==> config.mk <==
export PLATFORM = asap7
export DESIGN_NAME = sar_adc_ctrl
export DESIGN_NICKNAME = d
export VERILOG_FILES = /design/src/rtl/sar_adc_pkg.sv /design/src/rtl/sar_phase_timer.sv /design/src/rtl/sar_adc_ctrl.sv
export SDC_FILE = /design/constraint.sdc
export NUM_CORES = 1
export LEC_CHECK = 0
export BUFFER_PORTS_ARGS = -buffer_cell BUFx2_ASAP7_75t_R
export CAP_MARGIN = 0
export CORE_MARGIN = 1
export CORE_UTILIZATION = 60
export CORNER = TC
export CTS_BUF_LIST = BUFx16f_ASAP7_75t_R
export DETAILED_ROUTE_END_ITERATION = 8
export PLACE_DENSITY = 0.84
export SLEW_MARGIN = 20
export SYNTH_ARGS = -nofsm -noshare
export SYNTH_HDL_FRONTEND = slang
export SYNTH_SLANG_ARGS = --single-unit
==> constraint.sdc <==
# times in ps, capacitances in fF
create_clock -name clk -period 475 [get_ports clk]
set_clock_uncertainty 10 [all_clocks]
set_input_delay 71.25 -clock clk [delete_from_list [all_inputs] [get_ports clk]]
set_output_delay 71.25 -clock clk [all_outputs]
set_load 5 [all_outputs]
==> src/rtl/sar_adc_pkg.sv <==
// Shared types and constants for the successive-approximation ADC controller.
package sar_adc_pkg;

  // Default conversion resolution; equals the DAC input width.
  localparam int SAR_WIDTH = 10;

  // First trial code of every conversion: only the MSB set.
  localparam logic [SAR_WIDTH-1:0] MIDSCALE = {1'b1, {(SAR_WIDTH-1){1'b0}}};

  // Controller states.
  typedef enum logic [1:0] {
    IDLE    = 2'd0,
    SAMPLE  = 2'd1,
    CONVERT = 2'd2
  } sar_state_e;

endpackage

==> src/rtl/sar_phase_timer.sv <==
// Loadable down-counter. tc is high during the last cycle of a loaded
// interval, so an interval of N cycles is obtained by loading N.
module sar_phase_timer
  import sar_adc_pkg::*;
#(
  parameter int CNT_W = 3
) (
  input  logic             clk,
  input  logic             reset,
  input  logic             load,
  input  logic             en,
  input  logic [CNT_W-1:0] load_val,
  output logic             tc
);

  logic [CNT_W-1:0] cnt_q;
  logic [CNT_W-1:0] cnt_d;

  // Next count: a load wins over counting; the counter rests at zero.
  always_comb begin
    cnt_d = cnt_q;
    if (load) begin
      cnt_d = load_val;
    end else if (en && (cnt_q != '0)) begin
      cnt_d = cnt_q - CNT_W'(1);
    end
  end

  // Count register.
  always_ff @(posedge clk or posedge reset) begin
    if (reset) begin
      cnt_q <= '0;
    end else begin
      cnt_q <= cnt_d;
    end
  end

  assign tc = (cnt_q == CNT_W'(1));

endmodule

==> src/rtl/sar_adc_ctrl.sv <==
// SAR ADC controller: drives track/hold and the DAC trial code, resolves one
// bit per settle phase MSB-first, and hands results out over valid/ready with
// a sticky overrun flag.
module sar_adc_ctrl
  import sar_adc_pkg::*;
#(
  parameter int WIDTH         = SAR_WIDTH,
  parameter int SAMPLE_CYCLES = 4,
  parameter int SETTLE_CYCLES = 2
) (
  input  logic             clk,
  input  logic             reset,
  input  logic             start,
  input  logic             cmp_in,
  output logic [WIDTH-1:0] dac_code,
  output logic             sample,
  output logic             busy,
  output logic [WIDTH-1:0] data,
  output logic             data_valid,
  input  logic             data_ready,
  output logic             overrun,
  input  logic             clr_overrun
);

  localparam int IDX_W   = (WIDTH > 1) ? $clog2(WIDTH) : 1;
  localparam int MAX_CYC = (SAMPLE_CYCLES > SETTLE_CYCLES) ? SAMPLE_CYCLES : SETTLE_CYCLES;
  localparam int CNT_W   = $clog2(MAX_CYC + 1);
  localparam logic [WIDTH-1:0] MID = WIDTH'(1) << (WIDTH - 1);

  sar_state_e       state_q, state_d;
  logic [WIDTH-1:0] dac_q, dac_d;
  logic [IDX_W-1:0] bit_q, bit_d;
  logic [WIDTH-1:0] data_q, data_d;
  logic             valid_q, valid_d;
  logic             ovr_q, ovr_d;

  logic             tmr_load;
  logic [CNT_W-1:0] tmr_val;
  logic             tmr_en;
  logic             tmr_tc;
  logic             result_load;
  logic [WIDTH-1:0] bit_mask;
  logic [WIDTH-1:0] resolved;

  // One timer serves both the sample window and every bit phase.
  sar_phase_timer #(
    .CNT_W (CNT_W)
  ) u_timer (
    .clk      (clk),
    .reset    (reset),
    .load     (tmr_load),
    .en       (tmr_en),
    .load_val (tmr_val),
    .tc       (tmr_tc)
  );

  assign tmr_en = (state_q != IDLE);

  // Trial code with the current bit kept or dropped by the comparator.
  always_comb begin
    bit_mask = WIDTH'(1) << bit_q;
    resolved = cmp_in ? dac_q : (dac_q & ~bit_mask);
  end

  // Sequencing: IDLE -> SAMPLE -> CONVERT (WIDTH phases) -> IDLE.
  always_comb begin
    state_d     = state_q;
    dac_d       = dac_q;
    bit_d       = bit_q;
    data_d      = data_q;
    tmr_load    = 1'b0;
    tmr_val     = CNT_W'(SETTLE_CYCLES);
    result_load = 1'b0;
    case (state_q)
      IDLE: begin
        if (start) begin
          state_d  = SAMPLE;
          dac_d    = MID;
          tmr_load = 1'b1;
          tmr_val  = CNT_W'(SAMPLE_CYCLES);
        end
      end
      SAMPLE: begin
        if (tmr_tc) begin
          state_d  = CONVERT;
          bit_d    = IDX_W'(WIDTH - 1);
          tmr_load = 1'b1;
        end
      end
      CONVERT: begin
        if (tmr_tc) begin
          if (bit_q != '0) begin
            // Commit this bit and put the next lower one on trial.
            dac_d    = resolved | (bit_mask >> 1);
            bit_d    = bit_q - IDX_W'(1);
            tmr_load = 1'b1;
          end else begin
            dac_d       = resolved;
            data_d      = resolved;
            result_load = 1'b1;
            state_d     = IDLE;
          end
        end
      end
      default: state_d = IDLE;
    endcase
  end

  // Handshake: a fresh result always wins; it overruns only if the old one
  // is still pending and not being taken this cycle. Set beats clear.
  always_comb begin
    valid_d = result_load | (valid_q & ~data_ready);
    ovr_d   = (result_load & valid_q & ~data_ready) | (ovr_q & ~clr_overrun);
  end

  // Control and result registers.
  always_ff @(posedge clk or posedge reset) begin
    if (reset) begin
      state_q <= IDLE;
      dac_q   <= '0;
      bit_q   <= '0;
      data_q  <= '0;
      valid_q <= 1'b0;
      ovr_q   <= 1'b0;
    end else begin
      state_q <= state_d;
      dac_q   <= dac_d;
      bit_q   <= bit_d;
      data_q  <= data_d;
      valid_q <= valid_d;
      ovr_q   <= ovr_d;
    end
  end

  assign dac_code   = dac_q;
  assign sample     = (state_q == SAMPLE);
  assign busy       = (state_q != IDLE);
  assign data       = data_q;
  assign data_valid = valid_q;
  assign overrun    = ovr_q;

endmodule

Word level (Yosys, flattened, before mapping)
Cells that the tools add are included.

Word-level logic and storage cells: 68. Latch bits: 0. Memories: 0. Bits of input ports: 6. ROM bits: 0. Bits in writable memories: 0. Output and inout bits: 24. Register bits: 31.

Multiplexer cells: 26. Add/subtract/negate cells: 2. Multiply operators: 0. Order comparisons: 0. Div/mod/pow operators: 0. Equal/unequal tests: 8. Shifts and indexed selects: 1. Reductions and logical operators: 12. Bitwise gates (word level): 12.

Operators with widths (number): $mux 10 (4); $pmux 10 s2 (1); $mux 3 (4); $mux 4 (3); $and 10x10->10 (1); $not 10->10 (1); $or 10x9->10 (1); $shl 1x4->10 const A (1); $mux 2 (4); $ne 2x2->1 const B (4); $pmux 4 s2 (1); $reduce_and 4->1 (2); $reduce_bool 2->1 (4); $mux 1 (7); $pmux 2 s3 (1); $reduce_and 3->1 (2); $and 1x1->1 (4); $reduce_bool 4->1 (1); $sub 4x1->4 const B (1); $eq 3x1->1 const B (1); $not 1->1 (3); $pmux 1 s3 (1); $reduce_bool 3->1 (1); $sub 3x1->3 const B (1); 6 further kinds (7).

Depth between registers and ports, before layout
Gate-level depths: netlist of run 1.

Depth after elaboration: 8. Gate-level depth with buffers: 6. Depth with buffers taken out: 5.

Modules after synthesis
Synthesis of run 1 repeated with hierarchy kept, for this count alone.

Cell total of the unflattened synthesis: 187. Area, all modules: 25.792 sq um.

By module, submodules not included: sar_adc_ctrl (sequential area each 10.614 sq um, times used 1, cells an instance 167, area each 23.168 sq um); sar_phase_timer (sequential area each 1.137 sq um, times used 1, cells an instance 20, area each 2.624 sq um).

Least setup slack after synthesis of run 1
OpenSTA, ideal clock, no wires.

Path type: reg2reg. Start point: register bit_q[2]. End point: register data_q[7] (netlist: data[7]). Period minus slack after synthesis: 249.4 ps. Data required time: 446.1 ps. Path slack: 225.6 ps. Setup time: 18.9 ps. Cell stages (with the launch flop): 6. Buffers on the path: 1. Data arrival time: 220.5 ps. Cell sequence: DFFASRHQNx1 > BUFx6f > AND4x2 > AND5x2 > OA211x2 > AO21x2.

Cells in the longest elaborated chain, start to end: 4. Elaborated cells between the ends (all ways): 7. Classes of those cells: shift: 1; mux: 1; bitwise: 3; reduce/logical: 2.

Ends and longest elaborated chain: start: declaration (RTL line sar_adc_ctrl.sv:32) `logic [IDX_W-1:0] bit_q, bit_d;`; start signal: assignment (RTL line sar_adc_ctrl.sv:128) `bit_q <= bit_d;`; $shl 1x4->10 (RTL line sar_adc_ctrl.sv:61) `bit_mask = WIDTH'(1) << bit_q;`; $not 10->10 (RTL line sar_adc_ctrl.sv:62) `resolved = cmp_in ? dac_q : (dac_q & ~bit_mask);`; $and 10x10->10 (RTL line sar_adc_ctrl.sv:62); $mux 10 (RTL line sar_adc_ctrl.sv:62); end signal: assignment (RTL line sar_adc_ctrl.sv:129) `data_q <= data_d;`; end: declaration (RTL line sar_adc_ctrl.sv:33) `logic [WIDTH-1:0] data_q, data_d;`.

Parallel ways exist; a longest one is shown, timed or not. A chain may end at the register's enable or synchronous reset.

Final worst setup path of run 1
Start point: register state_q[1]. End point: output busy.

Cells in the longest elaborated chain, start to end: 1.

Ends and longest elaborated chain: start: declaration (RTL line sar_adc_ctrl.sv:30) `sar_state_e state_q, state_d;`; start signal: assignment (RTL line sar_adc_ctrl.sv:126) `state_q <= state_d;`; $reduce_bool 2->1 (RTL line sar_adc_ctrl.sv:137) `assign busy = (state_q != IDLE);`; end: declaration (RTL line sar_adc_ctrl.sv:17) `output logic busy,`.

Every way passes these cells.

==> parameters.txt, run 1 <==
Parameter                              Value

Run status
  Run status    finished clean

Clocking
  Clock buffers created by TritonCTS    5
  Sinks on Clock Net    31
  Total number of H-tree levels    2
  Cell chosen for the clock root    BUFx16f
  Clock edge transition at the registers on the reported setup and hold paths    9 ps
  Clock buffer depth    2
  CTS tree    done
  Setup repair bufs after CTS    0
  Resized Gates After CTS    0
  Worst skew pair latency    39 ps
  Post-cts hold buffer count    0

Power
  Switching fraction of total power    22.4%
  Relative contribution of the clock network to total power    66.0%
  Worst voltage drop across the vdd grid    2.57 mV
  Overall power    157 µW
  Proportion of power drawn by combinational gates    3.8%
  Sequential fraction of design power    30.2%
  Switching pwr    35.2 µW
  Leakage dissipation    28.0 nW
  Power per standard cell area    4890 nW/µm²
  Pint    122 µW

STA
  Max frequency    3170 MHz
  Transition time of the tightest slew-check pin    128 ps
  Final worst setup slack    160 ps
  Slew headroom    59.9%
  Unrepaired setup endpoints after global routing    false
  Tcrit/Tclk final    66.4%
  Final slew viol count    0
  Setup-violating endpoint count in the final report    0
  Final hold violation count    0
  Worst hold slack    36.2 ps
  Min Tclk post-route    315 ps
  Setup total negative slack    0 ps

Synthesis
  Syn avg cell area    0.138 µm²
  Warnings, synthesis    1
  Gate count of the mapped netlist    192
  Share of synthesized registers carrying an async set or reset    100%
  Synth Flop Type    DFFASRHQNx1
  Largest area contributor in the netlist    DFFASRHQNx1
  Netlist Area Pre-Place    26.5 µm²
  Area fraction of the dominant cell type after synthesis    44.4%
  Synth unique cells    34
  Count of state elements after synthesis    31
  Portion of the post-synthesis area used by sequential elements    44.4%
  Synth area leaders    DFFASRHQNx1, INVx1, OAI22x1

GRT
  Number of global-route vias before repair    1729
  First-pass GRT wire length    803 µm
  GRT overflow    0
  Overall fraction of global-route tracks in use    8.30%
  Largest net degree at the start of global routing    18

Die
  Core Footprint    42.7 µm²
  Area of the die    74.7 µm²
  Initial core utilization    62.0%
  Floorplan row count    24
  Die extent in y    8.64 µm
  Die width    8.64 µm
  Boundary pin count    30

Cells and area
  Signed area change from the synthesized netlist to the final layout    21.1%
  Filler cell count in the final layout    223
  Antenna cell count    0
  Commonest non-fill, non-tap cell in the layout    INVx1
  Leading cell types in the layout, fill and taps excluded    INVx1, DFFASRHQNx1, TIEHIx1
  Number of nets in the layout    254
  Share of final-layout standard cells stronger than drive strength 1    29.1%

Place
  Final GP Congestion    0.500
  Worst slack at placement    172 ps
  Detailed placement HPWL    369 µm
  IO Port Bufs    29

Drt
  Average detailed-routed wire length per instance    1.62 µm
  Residual DRC count    0
  Number of violations reported at the end of detailed-routing iteration 0    65
  Aggregate routed wire length    478 µm
  TritonRoute pass-1 iters    2
  Number of vias per cell after detailed routing    6.60
  Post-DRT Antenna Nets    0
  Vias after detailed routing    1946

Setup path
  Critical path peak fanout    9
  Worst setup path class    reg2out
  Kind of end point of the critical path    primary output
  Critical Path AT    234 ps
  Count of cells along the worst register-to-register path    4
  Startpoint types    flop
  Register-to-register setup slack    165 ps
  Req. time, crit path    394 ps

Min path
  Classification of the worst-slack hold path    in2async

Run
  Count of maximum capacitance violations    0
synth_stat cells (all sizes together) (4+ instances only):
cell type	n
AOI22	4
AND2	8
OR4	4
OAI22	7
OR3	7
AND5	4
NAND2	9
BUF	12
DFFASRHQN	31
AOI21	5
INV	37
AND3	10
AND4	5
OA21	9
NOR2	7
AO21	17
worst max-delay path, cell delays in order, from the launching register on:
cell and delay (ps):
DFFASRHQNx1 96, AND2x2 51, INVx1 17, BUFx2 30
path summary, 6_finish.rpt:
kind | start | end
worst min register to register | dac_code[5]$_DFFE_PP0P_ | dac_code[5]$_DFFE_PP0P_
worst max-delay path | state_q[1]$_DFFE_PP0P_ | busy
worst max register to register | bit_q[2]$_DFFE_PP0P_ | data[7]$_DFFE_PP0P_
min in group clk | dac_code[5]$_DFFE_PP0P_ | dac_code[5]$_DFFE_PP0P_
max in group asynchronous | reset | data[3]$_DFFE_PP0P_
worst min-delay path | reset | dac_code[4]$_DFFE_PP0P_
per-layer routing:
metal | GRT usage, % | routed length, µm | up-vias
M7 | 0 | 0 | -
M6 | 0 | 0 | 0
M5 | 3.08 | 20 | 0
M4 | 2.40 | 42 | 23
M3 | 16.5 | 248 | 119
M2 | 18.6 | 166 | 1075
M1 | - | - | 729
cells by family (layout without fill, tap and decap cells):
logic type	after synthesis	after routing	synth area share [%]
AO/OA/AOI/OAI	54	54	23.7
buffers and inverters	49	74	10.7
flip-flops	31	31	44.4
other	1	31	0.165
AND/OR/NAND/NOR	57	57	21.0
metrics by stage:
stage	utilization, %	cell area (µm²)	instances
after floorplan	-	27.8	222
after global placement	70.6	30.1	287
after global routing	75.1	32.1	295
after detailed placement	71.2	30.4	289
final	75.1	32.1	295
after CTS	75.1	32.1	295
area by class of cell:
| class | instances | area (µm²) | area share [%] |
|---|---|---|---|
| Multi-Input combinational cell | 111 | 11.8 | 36.9 |
| Sequential cell | 31 | 11.8 | 36.7 |
| Timing Repair Buffer | 31 | 2.41 | 7.50 |
| Inverter | 37 | 1.66 | 5.18 |
| Clock buffer | 5 | 1.60 | 5.00 |
| Tap cell | 48 | 1.40 | 4.37 |
| Tie cell | 31 | 1.36 | 4.23 |
| Clock inverter | 1 | 0.0437 | 0.136 |
registers in the layout, summed over array words and instances, names as in the netlist:
name / count
data: 10
bit_q: 4
u_timer.cnt_q: 3
overrun: 1
state_q: 2
dac_code: 10
data_valid: 1
power groups by stage:
stage | Sequential, mW | Clock (mW) | Combinational [mW]
3_5_place_dp | 0.0482 | 0 | 0.00593
6_report | 0.0474 | 0.104 | 0.00602
2_1_floorplan | 0.0482 | 0 | 0.00409
4_1_cts | 0.0474 | 0.104 | 0.00594
3_3_place_gp | 0.0482 | 0 | 0.00519
5_1_grt | 0.0474 | 0.106 | 0.00639
Power figures use the tool's default switching activity.
==> inputs of run 2 (changes only) <==
Settings changed: CORE_UTILIZATION 60 to 52, PLACE_DENSITY 0.84 to 0.78.
Clock period 475 ps to 270 ps, I/O delays scaled along.
==> parameters.txt, run 2 (synthesized netlist as in run 1, its figures left out) <==
Parameter                              Value

Die
  Die width    9.14 µm (was 8.64 µm)
  Boundary pin count    30 (unchanged)
  Floorplan row count    26 (was 24)
  Area of the die    83.4 µm² (was 74.7 µm²)
  Core Footprint    49.7 µm² (was 42.7 µm²)
  Initial core utilization    53.3% (was 62.0%)
  Die extent in y    9.14 µm (was 8.64 µm)

Clocking
  Cell chosen for the clock root    BUFx16f (unchanged)
  Sinks on Clock Net    31 (unchanged)
  CTS tree    done (unchanged)
  Total number of H-tree levels    2 (unchanged)
  Clock buffers created by TritonCTS    5 (unchanged)
  Worst skew pair latency    40 ps (was 39 ps)
  Clock edge transition at the registers on the reported setup and hold paths    9 ps (about the same)
  Clock buffer depth    2 (unchanged)

Power
  Leakage dissipation    31.7 nW (was 28.0 nW)
  Switching pwr    66.9 µW (was 35.2 µW)
  Power per standard cell area    8370 nW/µm² (was 4890 nW/µm²)
  Sequential fraction of design power    29.5% (was 30.2%)
  Switching fraction of total power    23.7% (was 22.4%)
  Overall power    282 µW (was 157 µW)
  Proportion of power drawn by combinational gates    3.5% (was 3.8%)
  Worst voltage drop across the vdd grid    3.73 mV (was 2.57 mV)
  Pint    215 µW (was 122 µW)
  Relative contribution of the clock network to total power    67.0% (was 66.0%)

Drt
  Number of vias per cell after detailed routing    6.34 (was 6.60)
  Aggregate routed wire length    527 µm (was 478 µm)
  M2 wire length    192 µm (was 166 µm)
  Max layer used    M5 (unchanged)
  Residual DRC count    0 (unchanged)
  Post-DRT Antenna Nets    0 (unchanged)
  M4 wirelength from detailed routing    51 µm (was 42 µm)
  TritonRoute pass-1 iters    3 (was 2)
  Average detailed-routed wire length per instance    1.66 µm (was 1.62 µm)
  Number of violations reported at the end of detailed-routing iteration 0    52 (was 65)
  Vias after detailed routing    2015 (was 1946)
  M3 wire length    267 µm (was 248 µm)

Cells and area
  Signed area change from the synthesized netlist to the final layout    27.4% (was 21.1%)
  Count of placed standard cells in the final layout, fillers left out    318 (was 295)
  Number of nets in the layout    271 (was 254)
  Antenna cell count    0 (unchanged)
  Share of final-layout standard cells stronger than drive strength 1    34.2% (was 29.1%)
  Leading cell types in the layout, fill and taps excluded    INVx1, DFFASRHQNx1, TIEHIx1 (unchanged)
  Commonest non-fill, non-tap cell in the layout    INVx1 (unchanged)

Setup path
  Startpoint of the worst register-to-register path    state_q[0]$_DFFE_PP0P_ (was bit_q[2]$_DFFE_PP0P_)
  Master of the slowest instance on the critical path    DFFASRHQNx1 (unchanged)
  Slowest stage delay, CP    84 ps (was 96 ps)
  Register-to-register setup slack    17 ps (was 165 ps)
  Startpoint types    flop (unchanged)
  Kind of end point of the critical path    primary output (unchanged)
  Chain of cells forming the critical path    AND2x2, INVx1, BUFx2 (unchanged)
  Req. time, crit path    220 ps (was 394 ps)
  Number of buffer and inverter stages on the critical path    2 (unchanged)
  Endpoint of the worst-slack reg-to-reg timing path    data[2]$_DFFE_PP0P_ (was data[7]$_DFFE_PP0P_)
  Count of cells along the worst register-to-register path    3 (was 4)
  Critical path peak fanout    7 (was 9)
  Worst setup path class    reg2out (unchanged)
  Critical Path AT    212 ps (was 234 ps)
  Family with the most delay on the worst path    flip-flops (unchanged)

Min path
  Worst Hold Path EP    overrun$_DFF_PP0_
  Launch instance of the worst min-delay path    clr_overrun
  Worst hold stages    3
  Classification of the worst-slack hold path    in2reg (was in2async)

STA
  Final worst setup slack    7.99 ps (was 160 ps)
  Final slew viol count    0 (unchanged)
  Final hold violation count    0 (unchanged)
  Min Tclk post-route    262 ps
  Max frequency    3820 MHz
  Tcrit/Tclk final    97.0%
  Unrepaired setup endpoints after global routing    false (unchanged)
  Setup total negative slack    0 ps (unchanged)
  Transition time of the tightest slew-check pin    97.4 ps (was 128 ps)
  Slew headroom    69.5% (was 59.9%)
  Setup-violating endpoint count in the final report    0 (unchanged)

GRT
  First-pass GRT wire length    856 µm (was 803 µm)
  Overall fraction of global-route tracks in use    7.92% (was 8.30%)
  Largest net degree at the start of global routing    32 (was 18)
  Number of global-route vias before repair    1802 (was 1729)
  GRT overflow    0 (unchanged)

Place
  Placed insts    304 (was 289)
  Detailed placement HPWL    385 µm (was 369 µm)
  IO Port Bufs    29 (unchanged)
  Worst slack at placement    18.3 ps (was 172 ps)
  Final GP Congestion    0.514 (was 0.500)

Run status
  Run status    finished clean (unchanged)

Run
  Count of maximum capacitance violations    0 (unchanged)
-- run 2: cell count changes in the layout (fill, tap and decap cells not counted) --
| cell | previous run | this run |
|---|---|---|
| BUFx6f | 2 | 1 |
| BUFx3 | 0 | 18 |
| INVx2 | 1 | 3 |
-- run 2: power by group through the flow --
stage          clock (mW)  combinational [mW]  sequential [mW]
6_report            0.189             0.00974           0.0834
5_1_grt             0.195              0.0105           0.0833
4_1_cts             0.190             0.00958           0.0834
3_5_place_dp            0             0.00958           0.0847
3_3_place_gp            0             0.00955           0.0847
2_1_floorplan           0             0.00718           0.0848
-- run 2: area by class of cell --
cell class | instances | area [µm²]
clock buffer | 5 | 1.60
timing repair buffer | 48 | 3.83
fill | 278 | 15.9
tie | 31 | 1.36
multi-input combinational | 111 | 11.8
tap | 52 | 1.52
inverter | 37 | 1.66
clock inverter | 3 | 0.160
sequential | 31 | 11.8
-- run 2: worst max path at each step --
stage,from,endpoint,slack (ps),cells past startpoint
2_1_floorplan,bit_q[2]$_DFFE_PP0P_,data[7]$_DFFE_PP0P_,21,5
3_3_place_gp,state_q[0]$_DFFE_PP0P_,data[5]$_DFFE_PP0P_,24,3
3_5_place_dp,state_q[0]$_DFFE_PP0P_,data[5]$_DFFE_PP0P_,18,3
4_1_cts,state_q[0]$_DFFE_PP0P_,sample,0.7,4
5_1_grt,state_q[0]$_DFFE_PP0P_,busy,0.4,3
6_report,state_q[0]$_DFFE_PP0P_,busy,8,3
-- run 2: layer usage --
metal / vias to the layer above / track usage (%)
M1: 765 / -
M2: 1087 / 18.3
M3: 137 / 15.7
M4: 26 / 2.20
M5: 0 / 2.30
M6: 0 / 0
M7: - / 0
-- run 2: worst min-delay path, delay by kind of cell --
kind	cells	cell delay [ps]
buf+inv	2	19
compound gates	1	18
-- run 2: metrics by stage --
stage          utilization, %  area (µm²)  hold WS, ps
6_report                 67.9        33.7         15.5
5_1_grt                  67.9        33.7         14.3
4_1_cts                  66.7        33.1         15.5
3_5_place_dp             63.2        31.4         47.5
3_3_place_gp             63.2        31.4         46.3
2_1_floorplan               -        27.8         40.6
-- run 2: repair_timing --
| action | in CTS | in global routing |
|---|---|---|
| setup buffers | 0 | 6 |
| resized for setup | 0 | 1 |
| endpoints found under the setup margin | 0 | 2 |
| hold buffers | 0 | 0 |
==> inputs of run 3 (changes only) <==
Settings changed: BUFFER_PORTS_ARGS -buffer_cell BUFx2_ASAP7_75t_R to -buffer_cell BUFx4_ASAP7_75t_R.
==> parameters.txt, run 3 (synthesized netlist as in run 1, its figures left out) <==
Parameter                              Value

Min path
  Worst hold stages    3 (unchanged)
  Classification of the worst-slack hold path    in2reg (unchanged)

STA
  Transition time of the tightest slew-check pin    98.5 ps (was 97.4 ps)
  Setup total negative slack    0 ps (unchanged)
  Worst hold slack    21.9 ps (was 15.5 ps)
  Final hold violation count    0 (unchanged)
  Tcrit/Tclk final    98.4% (was 97.0%)
  Min Tclk post-route    266 ps (was 262 ps)
  Unrepaired setup endpoints after global routing    true (was false)
  Slew headroom    69.2% (was 69.5%)
  Max frequency    3770 MHz (was 3820 MHz)
  Final slew viol count    0 (unchanged)
  Setup-violating endpoint count in the final report    0 (unchanged)

Setup path
  Worst setup path class    reg2out (unchanged)
  Critical Path AT    215 ps (was 212 ps)
  Critical path peak fanout    8 (was 7)
  Req. time, crit path    220 ps (about the same)
  Kind of end point of the critical path    primary output (unchanged)
  Startpoint types    flop (unchanged)
  Count of cells along the worst register-to-register path    4 (was 3)

Place
  Placed Instance Area    32.2 µm² (was 31.4 µm²)
  IO Port Bufs    29 (unchanged)
  Final GP Congestion    0.505 (was 0.514)
  Detailed placement HPWL    398 µm (was 385 µm)

GRT
  Number of global-route vias before repair    1801 (was 1802)
  First-pass GRT wire length    840 µm (was 856 µm)
  GRT overflow    0 (unchanged)
  Overall fraction of global-route tracks in use    7.98% (was 7.92%)
  Largest net degree at the start of global routing    32 (unchanged)

Clocking
  Cell chosen for the clock root    BUFx16f (unchanged)
  Total number of H-tree levels    2 (unchanged)
  Post-cts hold buffer count    0 (unchanged)
  Clock buffer depth    2 (unchanged)
  Clock edge transition at the registers on the reported setup and hold paths    10 ps (was 9 ps)
  CTS tree    done (unchanged)
  Sinks on Clock Net    31 (unchanged)
  Worst skew pair latency    40 ps (about the same)
  Clock buffers created by TritonCTS    5 (unchanged)

Cells and area
  Multi-input gate area in the final layout    11.8 µm² (unchanged)
  Number of nets in the layout    268 (was 271)
  Sequential cell area    11.8 µm² (unchanged)
  Filler cell count in the final layout    286 (was 278)
  Commonest non-fill, non-tap cell in the layout    INVx1 (unchanged)
  Signed area change from the synthesized netlist to the final layout    29.7% (was 27.4%)
  Leading cell types in the layout, fill and taps excluded    INVx1, DFFASRHQNx1, TIEHIx1 (unchanged)
  Design area    34.3 µm² (was 33.7 µm²)
  Share of final-layout standard cells stronger than drive strength 1    33.8% (was 34.2%)
  Antenna cell count    0 (unchanged)

Power
  Leakage dissipation    33.8 nW (was 31.7 nW)
  Worst voltage drop across the vdd grid    3.37 mV (was 3.73 mV)
  Overall power    286 µW (was 282 µW)
  Power per standard cell area    8340 nW/µm² (was 8370 nW/µm²)

Run status
  Run status    finished clean (unchanged)

Drt
  Post-DRT Antenna Nets    0 (unchanged)
  Average detailed-routed wire length per instance    1.69 µm (was 1.66 µm)
  Aggregate routed wire length    532 µm (was 527 µm)
  Vias after detailed routing    2006 (was 2015)
  Number of vias per cell after detailed routing    6.37 (was 6.34)
  Residual DRC count    0 (unchanged)
  Number of violations reported at the end of detailed-routing iteration 0    47 (was 52)
  TritonRoute pass-1 iters    3 (unchanged)

Die
  Boundary pin count    30 (unchanged)
  Die extent in y    9.14 µm (unchanged)
  Die width    9.14 µm (unchanged)
  Core Footprint    49.7 µm² (unchanged)
  Initial core utilization    53.3% (unchanged)
  Floorplan row count    26 (unchanged)
  Area of the die    83.4 µm² (unchanged)

Run
  Count of maximum capacitance violations    0 (unchanged)
==> run 3: changes by cell type in the layout (fill, tap and decap cells not counted), sizes merged <==
| cell | delta |
|---|---|
| BUF | -3 |
==> run 3: power by group <==
group / internal (mW) / leakage, nW / switching [mW]
registers: 0.0833 / 4.81 / 0
logic: 0.00263 / 26.2 / 0.00783
clock network: 0.131 / 2.74 / 0.0618
==> run 3: path summary, 6_finish.rpt <==
kind / startpoint / to / slack, ps
min in group asynchronous: reset / dac_code[9]$_DFFE_PP0P_ / 33
worst min-delay path: clr_overrun / overrun$_DFF_PP0_ / 22
worst max-delay path: state_q[1]$_DFFE_PP0P_ / busy / 4
worst max register to register: state_q[0]$_DFFE_PP0P_ / data[0]$_DFFE_PP0P_ / 8
max in group asynchronous: reset / dac_code[5]$_DFFE_PP0P_ / 189
worst min register to register: dac_code[9]$_DFFE_PP0P_ / dac_code[9]$_DFFE_PP0P_ / 46
==> run 3: per-stage QoR <==
step / cells / worst slack, ps / utilization, %
floorplan: 222 / 20.6 / -
global placement: 304 / 24.7 / 64.9
detailed placement: 304 / 20.7 / 64.9
CTS: 314 / 1.18 / 68.8
global route: 315 / -0.588 / 69.1
finish: 315 / 4.41 / 69.1
==> run 3: area by class of cell <==
class                      instances  share of cell area (%)
tie                               31                    3.95
inverter                          37                    4.84
timing repair buffer              45                    12.9
multi-input combinational        111                    34.5
tap                               52                    4.42
clock inverter                     3                   0.552
clock buffer                       5                    4.67
sequential                        31                    34.2
==> run 3: critical path, stage by stage, from the launching register on <==
cell and delay (ps):
DFFASRHQNx1 66, BUFx6f 29, AND2x2 31, INVx1 15, BUFx4 31
==> run 3: per-layer routing <==
layer | wire length, µm | GRT usage (%) | vias up
M7 | 0 | 0 | -
M6 | 0 | 0 | 0
M5 | 17 | 2.90 | 0
M4 | 48 | 2.39 | 24
M3 | 276 | 16.1 | 128
M2 | 189 | 17.4 | 1095
M1 | - | - | 759
==> run 3: what timing repair did <==
action	in CTS	in global routing
pin swaps	0	0
hold endpoints to repair	0	0
resized for setup	0	1
setup buffers	2	1
endpoints found under the setup margin	1	7
